`config.mk`:
```
export PLATFORM = ihp-sg13g2
export DESIGN_NAME = ultrasonic_echo_emulator
export DESIGN_NICKNAME = d
export VERILOG_FILES = /design/src/rtl/ultrasonic_echo_emulator.sv
export SDC_FILE = /design/constraint.sdc
export NUM_CORES = 1
export LEC_CHECK = 0
export BUFFER_PORTS_ARGS = -buffer_cell sg13g2_buf_2
export CAP_MARGIN = 10
export CORE_MARGIN = 20
export CORE_UTILIZATION = 70
export CTS_CLUSTER_DIAMETER = 80
export DETAILED_ROUTE_END_ITERATION = 8
export GPL_ROUTABILITY_DRIVEN = 0
export PLACE_DENSITY = 0.89
export SYNTH_ARGS = -nofsm -noshare
export SYNTH_HDL_FRONTEND = slang
export SYNTH_SLANG_ARGS = --single-unit
```
`constraint.sdc`:
```
create_clock -name clk -period 6.85 [get_ports clk]
set_clock_uncertainty 0.15 [all_clocks]
set_input_delay 1.0275 -clock clk [delete_from_list [all_inputs] [get_ports clk]]
set_output_delay 1.0275 -clock clk [all_outputs]
set_load 0.05 [all_outputs]
```
`src/rtl/ultrasonic_echo_emulator.sv`:
```
// Ultrasonic ranging sensor responder (HC-SR04 style trig/echo interface).
// A trigger pulse of sufficient length is answered, after a fixed burst time,
// by an echo pulse whose width encodes the supplied distance.
module ultrasonic_echo_emulator #(
    parameter int CLK_FREQ          = 50000000, // informational only; timing is in cycles
    parameter int CYCLES_PER_CM     = 2915,
    parameter int MIN_TRIG_CYCLES   = 500,
    parameter int ECHO_DELAY_CYCLES = 25000,
    parameter int MAX_DIST_CM       = 400,
    parameter int TIMEOUT_CYCLES    = 1900000,
    parameter int HOLDOFF_CYCLES    = 500000
) (
    input  logic       clk,
    input  logic       rst_n,
    input  logic       trig,
    input  logic [8:0] dist_cm,
    input  logic       obj_present,
    output logic       echo,
    output logic       busy,
    output logic       trig_err
);

    localparam logic [21:0] CPC_C     = 22'(CYCLES_PER_CM);
    localparam logic [21:0] MIN_C     = 22'(MIN_TRIG_CYCLES);
    localparam logic [21:0] DELAY_C   = 22'(ECHO_DELAY_CYCLES);
    localparam logic [21:0] TIMEOUT_C = 22'(TIMEOUT_CYCLES);
    localparam logic [21:0] HOLD_C    = 22'(HOLDOFF_CYCLES);
    localparam logic [8:0]  MAXD_C    = 9'(MAX_DIST_CM);

    typedef enum logic [2:0] {
        IDLE, TRIG_MEAS, BURST, ECHO, HOLDOFF
    } state_t;

    state_t      state_q, state_d;
    logic [21:0] cnt_q, cnt_d;
    logic [21:0] echo_len_q, echo_len_d;
    logic        echo_q, echo_d;
    logic        busy_q, busy_d;
    logic        err_q, err_d;
    logic        sync1_q, sync2_q, prev_q;

    logic        trig_rise, trig_fall;
    logic [21:0] cnt_inc;
    logic [8:0]  dist_clamped;
    logic [21:0] len_calc;

    // Two-stage synchronizer for the asynchronous trig plus one edge-detect stage
    always_ff @(posedge clk or negedge rst_n) begin
        if (!rst_n) begin
            sync1_q <= 1'b0;
            sync2_q <= 1'b0;
            prev_q  <= 1'b0;
        end else begin
            sync1_q <= trig;
            sync2_q <= sync1_q;
            prev_q  <= sync2_q;
        end
    end

    assign trig_rise = sync2_q & ~prev_q;
    assign trig_fall = ~sync2_q & prev_q;

    // Saturating increment, and echo length derived from the distance inputs
    always_comb begin
        cnt_inc      = (&cnt_q) ? cnt_q : cnt_q + 22'd1;
        dist_clamped = (dist_cm > MAXD_C) ? MAXD_C : dist_cm;
        len_calc     = 22'(dist_clamped) * CPC_C;
        if (!obj_present || dist_cm == 9'd0) begin
            len_calc = TIMEOUT_C;
        end
    end

    // Next-state and output logic; echo/busy/trig_err are registered from the next values
    always_comb begin
        state_d    = state_q;
        cnt_d      = cnt_q;
        echo_len_d = echo_len_q;
        echo_d     = echo_q;
        err_d      = 1'b0;
        case (state_q)
            IDLE: begin
                if (trig_rise) begin
                    state_d = TRIG_MEAS;
                    cnt_d   = 22'd1;
                end
            end
            TRIG_MEAS: begin
                if (trig_fall) begin
                    cnt_d = 22'd0;
                    if (cnt_q >= MIN_C) begin
                        echo_len_d = len_calc;
                        state_d    = BURST;
                    end else begin
                        err_d   = 1'b1;
                        state_d = IDLE;
                    end
                end else begin
                    cnt_d = cnt_inc;
                end
            end
            BURST: begin
                // Entered with count 0; this exit point gives the fixed trig-to-echo latency
                if (cnt_q >= DELAY_C) begin
                    state_d = ECHO;
                    echo_d  = 1'b1;
                    cnt_d   = 22'd1;
                end else begin
                    cnt_d = cnt_inc;
                end
            end
            ECHO: begin
                // Count starts at 1 on the first echo-high cycle, so echo stays high echo_len cycles
                if (cnt_q >= echo_len_q) begin
                    state_d = HOLDOFF;
                    echo_d  = 1'b0;
                    cnt_d   = 22'd1;
                end else begin
                    cnt_d = cnt_inc;
                end
            end
            HOLDOFF: begin
                if (cnt_q >= HOLD_C) begin
                    state_d = IDLE;
                    cnt_d   = 22'd0;
                end else begin
                    cnt_d = cnt_inc;
                end
            end
            default: begin
                state_d = IDLE;
                echo_d  = 1'b0;
                cnt_d   = 22'd0;
            end
        endcase
        busy_d = (state_d != IDLE);
    end

    // State, counter and registered outputs
    always_ff @(posedge clk or negedge rst_n) begin
        if (!rst_n) begin
            state_q    <= IDLE;
            cnt_q      <= 22'd0;
            echo_len_q <= 22'd0;
            echo_q     <= 1'b0;
            busy_q     <= 1'b0;
            err_q      <= 1'b0;
        end else begin
            state_q    <= state_d;
            cnt_q      <= cnt_d;
            echo_len_q <= echo_len_d;
            echo_q     <= echo_d;
            busy_q     <= busy_d;
            err_q      <= err_d;
        end
    end

    assign echo     = echo_q;
    assign busy     = busy_q;
    assign trig_err = err_q;

endmodule

```
; ---- Word-level counts from Yosys, hierarchy flattened
; Cells that the tools add are included.
[totals]
ff_bits = 53
latch_bits = 0
ram_bits = 0
romBits = 0
inputBits = 13
out_inout_bits = 3
word_cells = 59
memories = 0
[op_classes]
n_addsub = 1
n_mul = 1
n_div = 0
order_cmp = 5
eq_ne = 7
n_shift = 0
muxes = 22
bitwise_logic = 5
reduce_logical = 9
[ops]
columns = operator, n
row1 = $mux W22, 6
row2 = $pmux W22 S5, 1
row3 = $add A22 B1 Y22 const B, 1
row4 = $ge A22 B15 Y1 const B, 1
row5 = $ge A22 B19 Y1 const B, 1
row6 = $ge A22 B22 Y1, 1
row7 = $ge A22 B9 Y1 const B, 1
row8 = $reduce_and A22 Y1, 1
row9 = $mul A9 B12 Y21 const B, 1
row10 = $mux W21, 1
row11 = $mux W3, 5
row12 = $pmux W3 S5, 1
row13 = $gt A9 B9 Y1 const B, 1
row14 = $logic_not A9 Y1, 1
row15 = $mux W9, 1
row16 = $eq A3 B2 Y1 const B, 2
row17 = $ne A2 B2 Y1 const B, 3
row18 = $reduce_and A3 Y1, 2
row19 = $mux W1, 5
row20 = $eq A3 B1 Y1 const B, 1
row21 = $eq A3 B3 Y1 const B, 1
row22 = $logic_not A3 Y1, 1
row23 = $not A1 Y1, 3
row24 = $pmux W1 S3, 1
row25 = other kinds (6), 7

; ---- Longest topological paths before layout
; Gate-level depths: netlist (run 1).
[depth]
ltp_word = 5
depth_mapped = 17
depth_no_buf = 13

; ---- Least setup slack after synthesis (run 1)
; Ideal clock, no wire load.
[synth_path]
path_type = input-to-reg
start = input dist_cm[7]
end = register echo_len_q[18]
setup_time_ns = 0.129
arrival_ns = 2.844
t_required_ns = 6.571
slack_ns = 3.728
cell_stages = 17
cell_sequence = buf_2 > nor2b_1 > buf_1 > nand3_1 > buf_1 > and2_1 > buf_1 > or2_1 > mux2_1 > xnor2_1 > xor2_1 > nand2b_1 > a22oi_1 > nor3_1 > o21ai_1 > nand4_1 > o21ai_1
[synth_via]
elab_chain_cells = 4
[synth_lines]
columns = element, line
row1 = "start, declared", 16  ; input logic [8:0] dist_cm,
row2 = $gt A9 B9 Y1, 66  ; dist_clamped = (dist_cm > MAXD_C) ? MAXD_C : dist_cm;
row3 = $mux W9, 66
row4 = $mul A9 B12 Y21, 67  ; len_calc = 22'(dist_clamped) * CPC_C;
row5 = $mux W21 *, 68  ; if (!obj_present || dist_cm == 9'd0) begin
row6 = "end signal, assigned", 150  ; echo_len_q <= echo_len_d;
row7 = "end, declared", 36  ; logic [21:0] echo_len_q, echo_len_d;
; Mark *: on every way between the ends. The rest lies on a longest branch, timed or not.
; A chain may end at the register's enable or synchronous reset.

; ---- Worst setup path in the final report (run 1)
[layout_path]
start = input dist_cm[6]
end = register echo_len_q[18]
; The elaborated chain is that of the path after synthesis.

==> results of run 1 <==
stage by stage:
stage	setup slack [ps]	utilization (%)	cell area (um^2)	power, uW	instances
detailed placement	3040	71.4	10000	912	851
finish	3240	72.5	10200	1030	864
floorplan	3730	-	10100	838	855
CTS	3300	72.5	10200	1020	864
global route	3070	72.5	10200	1090	864
global placement	3120	71.4	10000	895	851
power by group:
group / internal (uW) / switching (uW) / total [uW]
Clock: 50.1 / 62.7 / 113
Combinational: 150 / 237 / 387
Sequential: 497 / 33.3 / 530
Total: 697 / 333 / 1030
final timing paths:
| kind | startpoint | endpoint | slack [ps] | depth (start not counted) |
|---|---|---|---|---|
| min reg2reg | sync1_q | sync2_q | 50 | 0 |
| min in group asynchronous | rst_n | prev_q | 850 | 1 |
| max reg2reg | cnt_q[16] | cnt_q[7] | 4200 | 14 |
| max | dist_cm[6] | echo_len_q[18] | 3240 | 16 |
| min | sync1_q | sync2_q | 50 | 0 |
| max in group asynchronous | rst_n | echo_len_q[4] | 4970 | 4 |
area by class of cell:
class	instances	area share, %
multi-input combinational	674	65.1
sequential	52	25.1
timing repair buffer	74	5.55
inverter	51	2.73
clock buffer	9	1.29
clock inverter	4	0.214
synth_stat cells:
library cell | count | area [um^2]
a221oi_1 | 25 | 363
and2_1 | 24 | 218
nor4_2 | 1 | 21.8
mux2_1 | 4 | 72.6
xnor2_1 | 38 | 552
or4_1 | 1 | 14.5
a21oi_2 | 1 | 14.5
nand2b_1 | 27 | 245
buf_2 | 17 | 154
nor3_2 | 1 | 16.3
nor2_1 | 70 | 508
nor2b_2 | 2 | 25.4
nor3_1 | 34 | 308
nand4_1 | 10 | 109
nor2_2 | 1 | 10.9
nand2_1 | 86 | 624
nor2b_1 | 32 | 290
and3_1 | 8 | 102
nand3b_1 | 7 | 88.9
and4_1 | 2 | 29.0
or3_1 | 3 | 38.1
buf_4 | 4 | 58.1
a21oi_1 | 60 | 544
a22oi_1 | 43 | 466
or2_1 | 15 | 136
o21ai_1 | 89 | 807
xor2_1 | 17 | 247
nand3_1 | 40 | 363
buf_1 | 56 | 406
nor4_1 | 10 | 109
dfrbpq_1 | 52 | 2550
a21o_1 | 23 | 292
inv_1 | 51 | 278
buf_16 | 1 | 45.4
kinds of logic (layout without fill, tap and decap cells):
family / after synthesis / after routing
flip-flops: 52 / 52
multiplexers: 4 / 4
buffers and inverters: 129 / 138
XOR/XNOR: 55 / 55
AO/OA/AOI/OAI: 241 / 241
AND/OR/NAND/NOR: 374 / 374
layer usage:
layer | wire length, um | share of wire, %
Metal4 | 2810 | 13
Metal5 | 9 | 0.043
Metal2 | 10300 | 49
Metal3 | 7900 | 38
sequential cells by signal (all words and copies together), names as in the netlist:
register / count
cnt_q: 22
echo_len_q: 21
state_q: 3
busy: 1
echo: 1
prev_q: 1
sync1_q: 1
sync2_q: 1
trig_err: 1
worst max-delay path, cell delays in order:
cell	delay, ps
buf_2	90
buf_1	160
buf_1	200
xnor2_1	240
mux2_1	160
nor3_1	40
nor3_1	280
a21oi_1	150
a221oi_1	380
xor2_1	250
nand3_1	170
nor2b_2	60
nor3_1	40
o21ai_1	100
nand4_1	130
o21ai_1	90
==> impl_summary.md, run 1 <==
Outcome
The flow ran to the end, and the final reports show no timing, DRC or antenna violations.

Synthesis
After synthesis, the largest family of logic cells by area is simple AND/OR/NAND/NOR gates. Summing every instance area after synthesis gives 0.0101 mm^2. The share of the synthesized netlist area taken by xor and xnor gates is 7.90%. A synthesized cell averages 11.8 um^2.

The area share of and/or/nand/nor cells after synthesis is 32.2%. The share of the yosys chip area belonging to registers is 25.2%. Counting every instance in the synthesized netlist gives 855. The net count after synthesis is 868. The unique cell type count in the Yosys netlist is 34. In this run, synthesis produced a sequential element count of 52.

The share of the synthesized area in compound gates (AO/OA/AOI/OAI) is 24.6%. The count of synthesis-stage warnings from yosys is 1. After synthesis, the share of cell area in mux cells is 0.718%.

Final layout
Leaving out fill and tap cells, the most frequent cell in the layout is o21ai_1. The fraction of layout cells with a size suffix above 1 is 3.47%. The final-layout fill cell count is 728. Leaving out fill and tap cells, the most frequent cells in the layout are 89 x o21ai_1, 86 x nand2_1, 70 x nor2_1, 60 x a21oi_1, 59 x buf_1. Registers take 0.00255 mm^2. The footprint of the multi-input gates is 0.00662 mm^2. Compared with the post-synthesis result, the final layout area differs by 0.520%. For this run, the post-layout net count is 875. The number of antenna repair diodes is 0.

Global route
For this run, global-route usage on Metal3 was measured as 13.7%. The number of global-route vias before repair is 5,557. The largest net degree at the start of global routing is 9. Global routing finished with a remaining overflow of 0. The Metal4 track demand over resource is 1.15%.

The overall track demand over capacity in global routing is 11.1%. The first global-routing pass estimated 34.6 mm of wire. The number of antenna violations at the first check in global routing is 0. The layer flagged by global routing as most heavily used is Metal2. The global routing usage on Metal2 is 32.1%.

Clocking
The number of buffers added by the clock tree synthesis step is 9. The total of hold buffers inserted after clock tree synthesis is 0. Clock latency on the worst-skew pair, taken at its later pin, is 240 ps. After clock tree synthesis, the repair step resized 0 gates. The clock tree from TritonCTS is done. Counting along the longest clock path gives a buffer depth of 2.

CTS built an H-tree with a depth of 3. The tree is rooted in a buf_4. The clock edge transition at the registers on the reported setup and hold paths is 50 ps. Once the clock tree was built, the setup fixing pass inserted 0 buffers. The total clock sinks is 52.

Detailed routing
The first TritonRoute pass finished after 5 iterations. Across all layers, the routed design uses 6,400 vias. The final layout contains routed wiring with a total length of 21.0 mm. After detailed routing, the number of remaining DRC violations is 0. The residual antenna-violating net count after detailed routing is 0. The average routed wire per standard cell is 24.3 um. The detailed router finished its first iteration with 727 violations. Dividing the detail-routed via count by the number of cells gives 7.41.

STA
For the final routed database, the setup TNS stands at 0 ps. The max-slew violation count is 0. The number of max-fanout violations in the final report is 0.

The maximum frequency from static timing analysis is 277 MHz. The worst slew margin relative to its limit is 84.9%. The final number of setup-violating endpoints is 0.

Setup repair after global routing left no endpoint under its margin. In the finished design, the share of the clock period the worst path needs comes to 52.6%. The minimum period implied by the final worst setup slack is 3610 ps. The worst hold margin is 50.8 ps. For the pin with the worst max-slew slack, the measured transition is 380 ps. The number of hold violations in the final report is 0.

Critical path
Along the worst path, the maximum fanout reaches 8. The capturing element type of the critical path is a register. The worst setup path is launched from a primary input.

The worst setup path is of the in -> reg kind. STA puts the critical path data required time at 6810 ps. The arrival time of data at the critical path endpoint is 3570 ps.

Pwr
For this design the static power due to leakage is 0.279 uW. The power density over the cells is 101 mW/mm^2. The worst voltage drop across the vdd grid is 1.91 mV.

Floorplan
The overall die area is 0.0256 mm^2. 16 I/O pins were placed. The floorplan core area is 0.0140 mm^2.

For this configuration, the core starts out at a cell density of 72.2%. Across the placement rows, the number of tap cells is 0. The die is 160 um wide. The die height is 160 um. The floorplan has 31 rows.

Flow run
Across the run, the number of max-cap violations was 0.

Placement
Once detailed placement completed, the half-perimeter wirelength came to 17.1 mm. Port buffering added 15 buffers.

Worst hold path
The class of the most critical hold timing path is reg -> reg.
No activity file was read; power rests on OpenSTA's default activity.
==> run 2, diff against run 1 <==
- CORE_UTILIZATION: 70 -> 59
- PLACE_DENSITY: 0.89 -> 0.8
- clock period: 6.85 -> 3.3 ns (I/O delays scaled with it)
==> impl_summary.md, run 2 (same netlist as run 1, synthesis figures left out) <==
Critical path
The number of buffers and inverters on the critical path was 2 (was 3). The required time reported for the critical path endpoint came to 3260 ps (was 6810 ps). The worst flop-to-flop path endpoint is cnt_q[8] (was cnt_q[7]). The family with the most delay on the worst path is XOR/XNOR gates (was simple AND/OR/NAND/NOR gates).

The reg-to-reg startpoint is cnt_q[16] (unchanged). The worst reg-to-reg setup slack was 580 ps (was 4200 ps). The arrival time of data at the critical path endpoint is 2840 ps (was 3570 ps).

The category of the worst setup path launch point is a primary input (unchanged). The cell type of the slowest stage on the worst timing path is nor3_1 (was a221oi_1). List of cells traversed by the critical path: buf_2, buf_1, xnor2_1, mux2_1, nor3_1, nor3_1, xnor2_1, xnor2_1, xor2_1, nand2b_1, a22oi_1, nor3_1, o21ai_1, nand4_1, o21ai_1 (was buf_2, buf_1, buf_1, xnor2_1, mux2_1, nor3_1, nor3_1, a21oi_1, a221oi_1, xor2_1, nand3_1, nor2b_2, nor3_1, o21ai_1, nand4_1, o21ai_1). The largest driver fanout on the critical path came to 8 (unchanged). The capturing element type of the critical path was a register (unchanged). The depth of the worst register-to-register path was 14 (unchanged). The classification of the worst setup path is in -> reg (unchanged). The delay contributed by the slowest stage of the critical path came to 320 ps (was 380 ps).

Worst hold path
The start point of the worst hold path is sync1_q (unchanged). The hold path depth is 0 (unchanged). The worst-case hold path end point is sync2_q (unchanged).

The class of the most critical hold timing path is reg -> reg (unchanged).

Clocking
The clock tree from TritonCTS is done (unchanged). The total clock sinks came to 52 (unchanged). The insertion delay to the later sink of the worst-skew pair is 240 ps (about the same). The total of hold buffers inserted after clock tree synthesis came to 0 (unchanged). The number of buffers inserted by post-CTS setup repair is 0 (unchanged). The cell at the root of the clock tree is buf_4 (unchanged). The number of H-tree branching levels is 3 (unchanged). The clock edge transition at the registers on the reported setup and hold paths is 50 ps (about the same). The post-cts gate resize count is 0 (unchanged).

The number of buffers added by the clock tree synthesis step is 9 (unchanged). The deepest clock path buffer count is 2 (unchanged).

Final layout
The final design utilization came to 62.9% (was 72.5%). The number of flip-flops under the largest register name is 22 (unchanged). The fraction of layout cells with a size suffix above 1 is 3.77% (was 3.47%). The number of nets in the layout is 887 (was 875). The layout-stage area growth over the synthesis result came to 1.44% (was 0.520%).

The commonest non-fill, non-tap cell in the layout is o21ai_1 (unchanged). Most frequent cells in the layout: 89 x o21ai_1, 86 x nand2_1, 70 x nor2_1, 68 x buf_1, 60 x a21oi_1 (was 89 x o21ai_1, 86 x nand2_1, 70 x nor2_1, 60 x a21oi_1, 59 x buf_1). The register with the highest flop count is cnt_q (unchanged). Top flop regs: cnt_q: 22 flops, echo_len_q: 21 flops, state_q: 3 flops (unchanged). The number of antenna repair diodes is 0 (unchanged).

Pwr
The worst voltage drop across the vdd grid is 2.73 mV (was 1.91 mV). The leakage power summed over all cells is 0.416 uW (was 0.279 uW). The power density over the cells is 208 mW/mm^2 (was 101 mW/mm^2).

STA
The maximum frequency from static timing analysis is 347 MHz. The actual transition at the worst max-transition pin is 378 ps (was 380 ps). The max-slew violation count is 0 (unchanged).

The period utilization is 87.2%. The minimum period implied by the final worst setup slack is 2880 ps. Unrepaired setup endpoints after global routing: false (unchanged). The number of hold violations in the final report was 0 (unchanged). The final number of setup-violating endpoints is 0 (unchanged). The minimum setup slack in the final design is 421 ps (was 3240 ps). The aggregate negative setup slack is 0 ps (unchanged).

The number of max-fanout violations in the final report is 0 (unchanged). The worst slew margin relative to its limit is 84.9% (about the same).

Floorplan
The effective utilization at floorplan was 62.1% (was 72.2%). The die height is 171 um (was 160 um). The well-tap cell count is 0 (unchanged).

The I/O pin count was 16 (unchanged). The die width is 171 um (was 160 um). The overall die area is 0.0292 mm^2 (was 0.0256 mm^2). The number of standard-cell rows in the floorplan was 33 (was 31). The floorplan core area was 0.0163 mm^2 (was 0.0140 mm^2).

Detailed routing
The total DRC errors in the routed layout is 0 (unchanged). The via count of the routed design is 6,256 (was 6,400). The number of detailed-route iterations in the first pass is 5 (unchanged). The residual antenna-violating net count after detailed routing was 0 (unchanged). The via-per-instance ratio is 7.14 (was 7.41). The average routed wire per standard cell is 24.1 um (was 24.3 um). The number of DRC violations after detailed-routing iteration 0 is 594 (was 727).

The final routed wirelength across all metal layers is 21.1 mm (was 21.0 mm).

Global route
The global-route wire length before repair was 33.9 mm (was 34.6 mm). The largest net degree at the start of global routing was 9 (unchanged). The overall track demand over capacity in global routing is 9.74% (was 11.1%). The total overflow reported by the global router is 0 (unchanged).

The number of antenna violations at the first check in global routing was 0 (unchanged). The number of global-route vias before repair is 5,561 (was 5,557).

Placement
The worst slack at placement came to 255 ps (was 3040 ps). The number of port buffers is 15 (unchanged). The estimated wirelength of the detail-placed design came to 17.2 mm (was 17.1 mm).

Outcome
Run status: completed (unchanged).

Flow run
The reported max-cap violation count is 0 (unchanged).
==> run 2: cell count changes in the layout (fill, tap and decap cells not counted), sizes merged <==
cell  delta
buf     +12
==> run 2: metal layers <==
layer / global-route usage (%) / routed length, um
Metal3: 13.0 / 8280
Metal2: 27.4 / 10700
Metal4: 0.315 / 2060
Metal5: 0 / 24
==> run 2: worst max path at each step <==
stage          startpoint             end  depth (start not counted)
4_1_cts        dist_cm[6]  echo_len_q[18]                         15
5_1_grt        dist_cm[7]  echo_len_q[18]                         15
6_report       dist_cm[3]  echo_len_q[18]                         15
2_1_floorplan  dist_cm[7]  echo_len_q[18]                         17
3_3_place_gp   dist_cm[8]  echo_len_q[16]                         15
3_5_place_dp   dist_cm[6]  echo_len_q[18]                         15
==> run 2: report_power, final <==
part	switching, uW	internal, uW
Combinational	490	315
Sequential	69.3	1030
Clock	125	104
==> run 2: final cells by class <==
cell class / instances / area (um^2)
Clock buffer: 9 / 131
Sequential cell: 52 / 2550
Timing Repair Buffer: 86 / 657
Inverter: 51 / 278
Fill cell: 901 / 6030
Multi-Input combinational cell: 674 / 6620
Clock inverter: 4 / 21.8
==> run 2: metrics by stage <==
stage	hold WS [ps]	instances	total power, uW	instance area [um^2]
6_report	46.1	876	2140	10300
5_1_grt	53.5	876	2270	10300
4_1_cts	46.9	876	2130	10300
3_5_place_dp	34.2	863	1900	10100
3_3_place_gp	33.8	863	1870	10100
2_1_floorplan	33.6	855	1740	10100
==> run 3, diff against run 2 <==
- CORE_ASPECT_RATIO: default -> 1.5
==> impl_summary.md, run 3 (same netlist as run 1, synthesis figures left out) <==
Clocking
The insertion delay to the later sink of the worst-skew pair is 180 ps (was 240 ps). The number of buffers inserted by post-CTS setup repair is 0 (unchanged). The clock edge transition at the registers on the reported setup and hold paths was 30 ps (was 50 ps). The total clock sinks came to 52 (unchanged). The total of hold buffers inserted after clock tree synthesis was 0 (unchanged). The number of H-tree branching levels is 3 (unchanged). The deepest clock path buffer count is 2 (unchanged). The clock tree from TritonCTS is done (unchanged).

The cell at the root of the clock tree is buf_8 (was buf_4). The post-cts gate resize count is 0 (unchanged). The number of buffers added by the clock tree synthesis step came to 9 (unchanged).

Placement
The number of port buffers came to 15 (unchanged). The worst slack at placement was 193 ps (was 255 ps). The estimated wirelength of the detail-placed design is 18.0 mm (was 17.2 mm). The instance area at placement is 0.0101 mm^2 (about the same).

STA
The worst hold margin is 43.1 ps (was 46.1 ps). The number of hold violations in the final report is 0 (unchanged). The aggregate negative setup slack was 0 ps (unchanged). The actual transition at the worst max-transition pin came to 383 ps (was 378 ps). The worst slew margin relative to its limit is 84.7% (was 84.9%). The period utilization was 90.0% (was 87.2%). The minimum period implied by the final worst setup slack came to 2970 ps (was 2880 ps). The number of max-fanout violations in the final report was 0 (unchanged). The max-slew violation count was 0 (unchanged). The minimum setup slack in the final design is 331 ps (was 421 ps). The maximum frequency from static timing analysis is 337 MHz (was 347 MHz). Unrepaired setup endpoints after global routing: false (unchanged). The final number of setup-violating endpoints came to 0 (unchanged).

Detailed routing
The number of detailed-route iterations in the first pass came to 5 (unchanged). The number of DRC violations after detailed-routing iteration 0 is 587 (was 594). The residual antenna-violating net count after detailed routing is 0 (unchanged). The final routed wirelength across all metal layers is 21.6 mm (was 21.1 mm). The total DRC errors in the routed layout was 0 (unchanged). The average routed wire per standard cell is 24.5 um (was 24.1 um). The via-per-instance ratio is 7.23 (was 7.14). The via count of the routed design is 6,353 (was 6,256).

Global route
The global-route wire length before repair came to 34.5 mm (was 33.9 mm). The number of antenna violations at the first check in global routing was 0 (unchanged). The largest net degree at the start of global routing came to 9 (unchanged). The total overflow reported by the global router is 0 (unchanged). The overall track demand over capacity in global routing is 10.1% (was 9.74%). The number of global-route vias before repair is 5,625 (was 5,561).

Floorplan
The well-tap cell count came to 0 (unchanged). The floorplan core area is 0.0165 mm^2 (was 0.0163 mm^2). The overall die area came to 0.0294 mm^2 (was 0.0292 mm^2). The die width is 147 um (was 171 um).

The die height is 200 um (was 171 um). The number of standard-cell rows in the floorplan was 41 (was 33). The effective utilization at floorplan is 61.2% (was 62.1%).

The I/O pin count is 16 (unchanged).

Pwr
The leakage power summed over all cells came to 0.421 uW (was 0.416 uW). The power density over the cells is 219 mW/mm^2 (was 208 mW/mm^2). The overall power of the completed layout is 2270 uW (was 2140 uW). The worst voltage drop across the vdd grid is 3.93 mV (was 2.73 mV).

Final layout
The final-layout fill cell count is 945 (was 901). The register with the highest flop count is cnt_q (unchanged). The sequential cell area in the final layout is 0.00255 mm^2 (unchanged). Most frequent cells in the layout: 89 x o21ai_1, 86 x nand2_1, 73 x buf_1, 70 x nor2_1, 60 x a21oi_1 (was 89 x o21ai_1, 86 x nand2_1, 70 x nor2_1, 68 x buf_1, 60 x a21oi_1).

The number of nets in the layout is 890 (was 887). The number of antenna repair diodes is 0 (unchanged). The cell area after layout was 0.0104 mm^2 (was 0.0103 mm^2). The footprint of the multi-input gates came to 0.00662 mm^2 (unchanged). Top flop regs: cnt_q: 22 flops, echo_len_q: 21 flops, state_q: 3 flops (unchanged).

The commonest non-fill, non-tap cell in the layout was o21ai_1 (unchanged). The number of flip-flops under the largest register name is 22 (unchanged). The layout-stage area growth over the synthesis result is 2.42% (was 1.44%). The fraction of layout cells with a size suffix above 1 is 3.53% (was 3.77%).

Worst hold path
The class of the most critical hold timing path is reg -> reg (unchanged).

Critical path
The depth of the worst register-to-register path was 14 (unchanged). The largest driver fanout on the critical path was 8 (unchanged). The critical path depth in cells is 15 (unchanged). The family with the most delay on the worst path is XOR/XNOR gates (unchanged). The arrival time of data at the critical path endpoint is 2860 ps (was 2840 ps). The number of buffers and inverters on the critical path is 2 (unchanged). The delay contributed by the slowest stage of the critical path is 320 ps (about the same). The category of the worst setup path launch point is a primary input (unchanged). The worst flop-to-flop path endpoint is cnt_q[8] (unchanged).

The reg-to-reg startpoint is cnt_q[16] (unchanged). The cell type of the slowest stage on the worst timing path is xnor2_1 (was nor3_1). The capturing element type of the critical path is a register (unchanged). The required time reported for the critical path endpoint is 3190 ps (was 3260 ps).

The classification of the worst setup path is in -> reg (unchanged). List of cells traversed by the critical path: buf_2, buf_1, xnor2_1, mux2_1, nor3_1, nor3_1, xnor2_1, xnor2_1, xor2_1, nand2b_1, a22oi_1, nor3_1, o21ai_1, nand4_1, o21ai_1 (unchanged). The endpoint of the most critical setup path is echo_len_q[18] (unchanged). The worst reg-to-reg setup slack was 540 ps (was 580 ps). The critical path startpoint was dist_cm[6] (was dist_cm[3]).

Outcome
Run status: completed (unchanged).

Flow run
The reported max-cap violation count came to 0 (unchanged).
-- run 3: cell types whose count changed in the layout (fill, tap and decap cells not counted) --
cell   delta
buf_2     -2
buf_1     +5
buf_4     -9
buf_8     +9
-- run 3: metrics by stage --
step	std cells	utilization (%)
final	879	62.7
after global routing	879	62.7
after CTS	879	62.7
after detailed placement	866	61.3
after global placement	866	61.3
after floorplan	855	-
-- run 3: worst min-delay path by stage --
stage / startpoint / end / slack, ps / depth (start not counted)
finish: sync1_q / sync2_q / 40 / 0
global route: sync1_q / sync2_q / 50 / 0
detailed placement: sync1_q / sync2_q / 40 / 0
global placement: sync1_q / sync2_q / 30 / 0
floorplan: sync1_q / sync2_q / 30 / 0
CTS: sync1_q / sync2_q / 40 / 0
-- run 3: report_power, final --
group / internal (uW) / total [uW] / switching (uW)
Combinational: 315 / 821 / 505
Sequential: 1040 / 1100 / 66.0
Clock: 204 / 343 / 139
-- run 3: area by class of cell --
| type | count | share of cell area, % |
|---|---|---|
| inverter | 51 | 2.68 |
| clock inverter | 4 | 0.210 |
| multi-input combinational | 674 | 63.9 |
| sequential | 52 | 24.6 |
| timing repair buffer | 89 | 6.52 |
| clock buffer | 9 | 2.05 |
-- run 3: layer usage --
layer   wire, um  vias to the layer above  global-route usage (%)
Metal5        23                        -                       0
Metal1         -                     3040                       -
Metal4      3290                        6                    1.55
Metal3      7340                      464                    11.4
Metal2     10900                     2843                    30.1
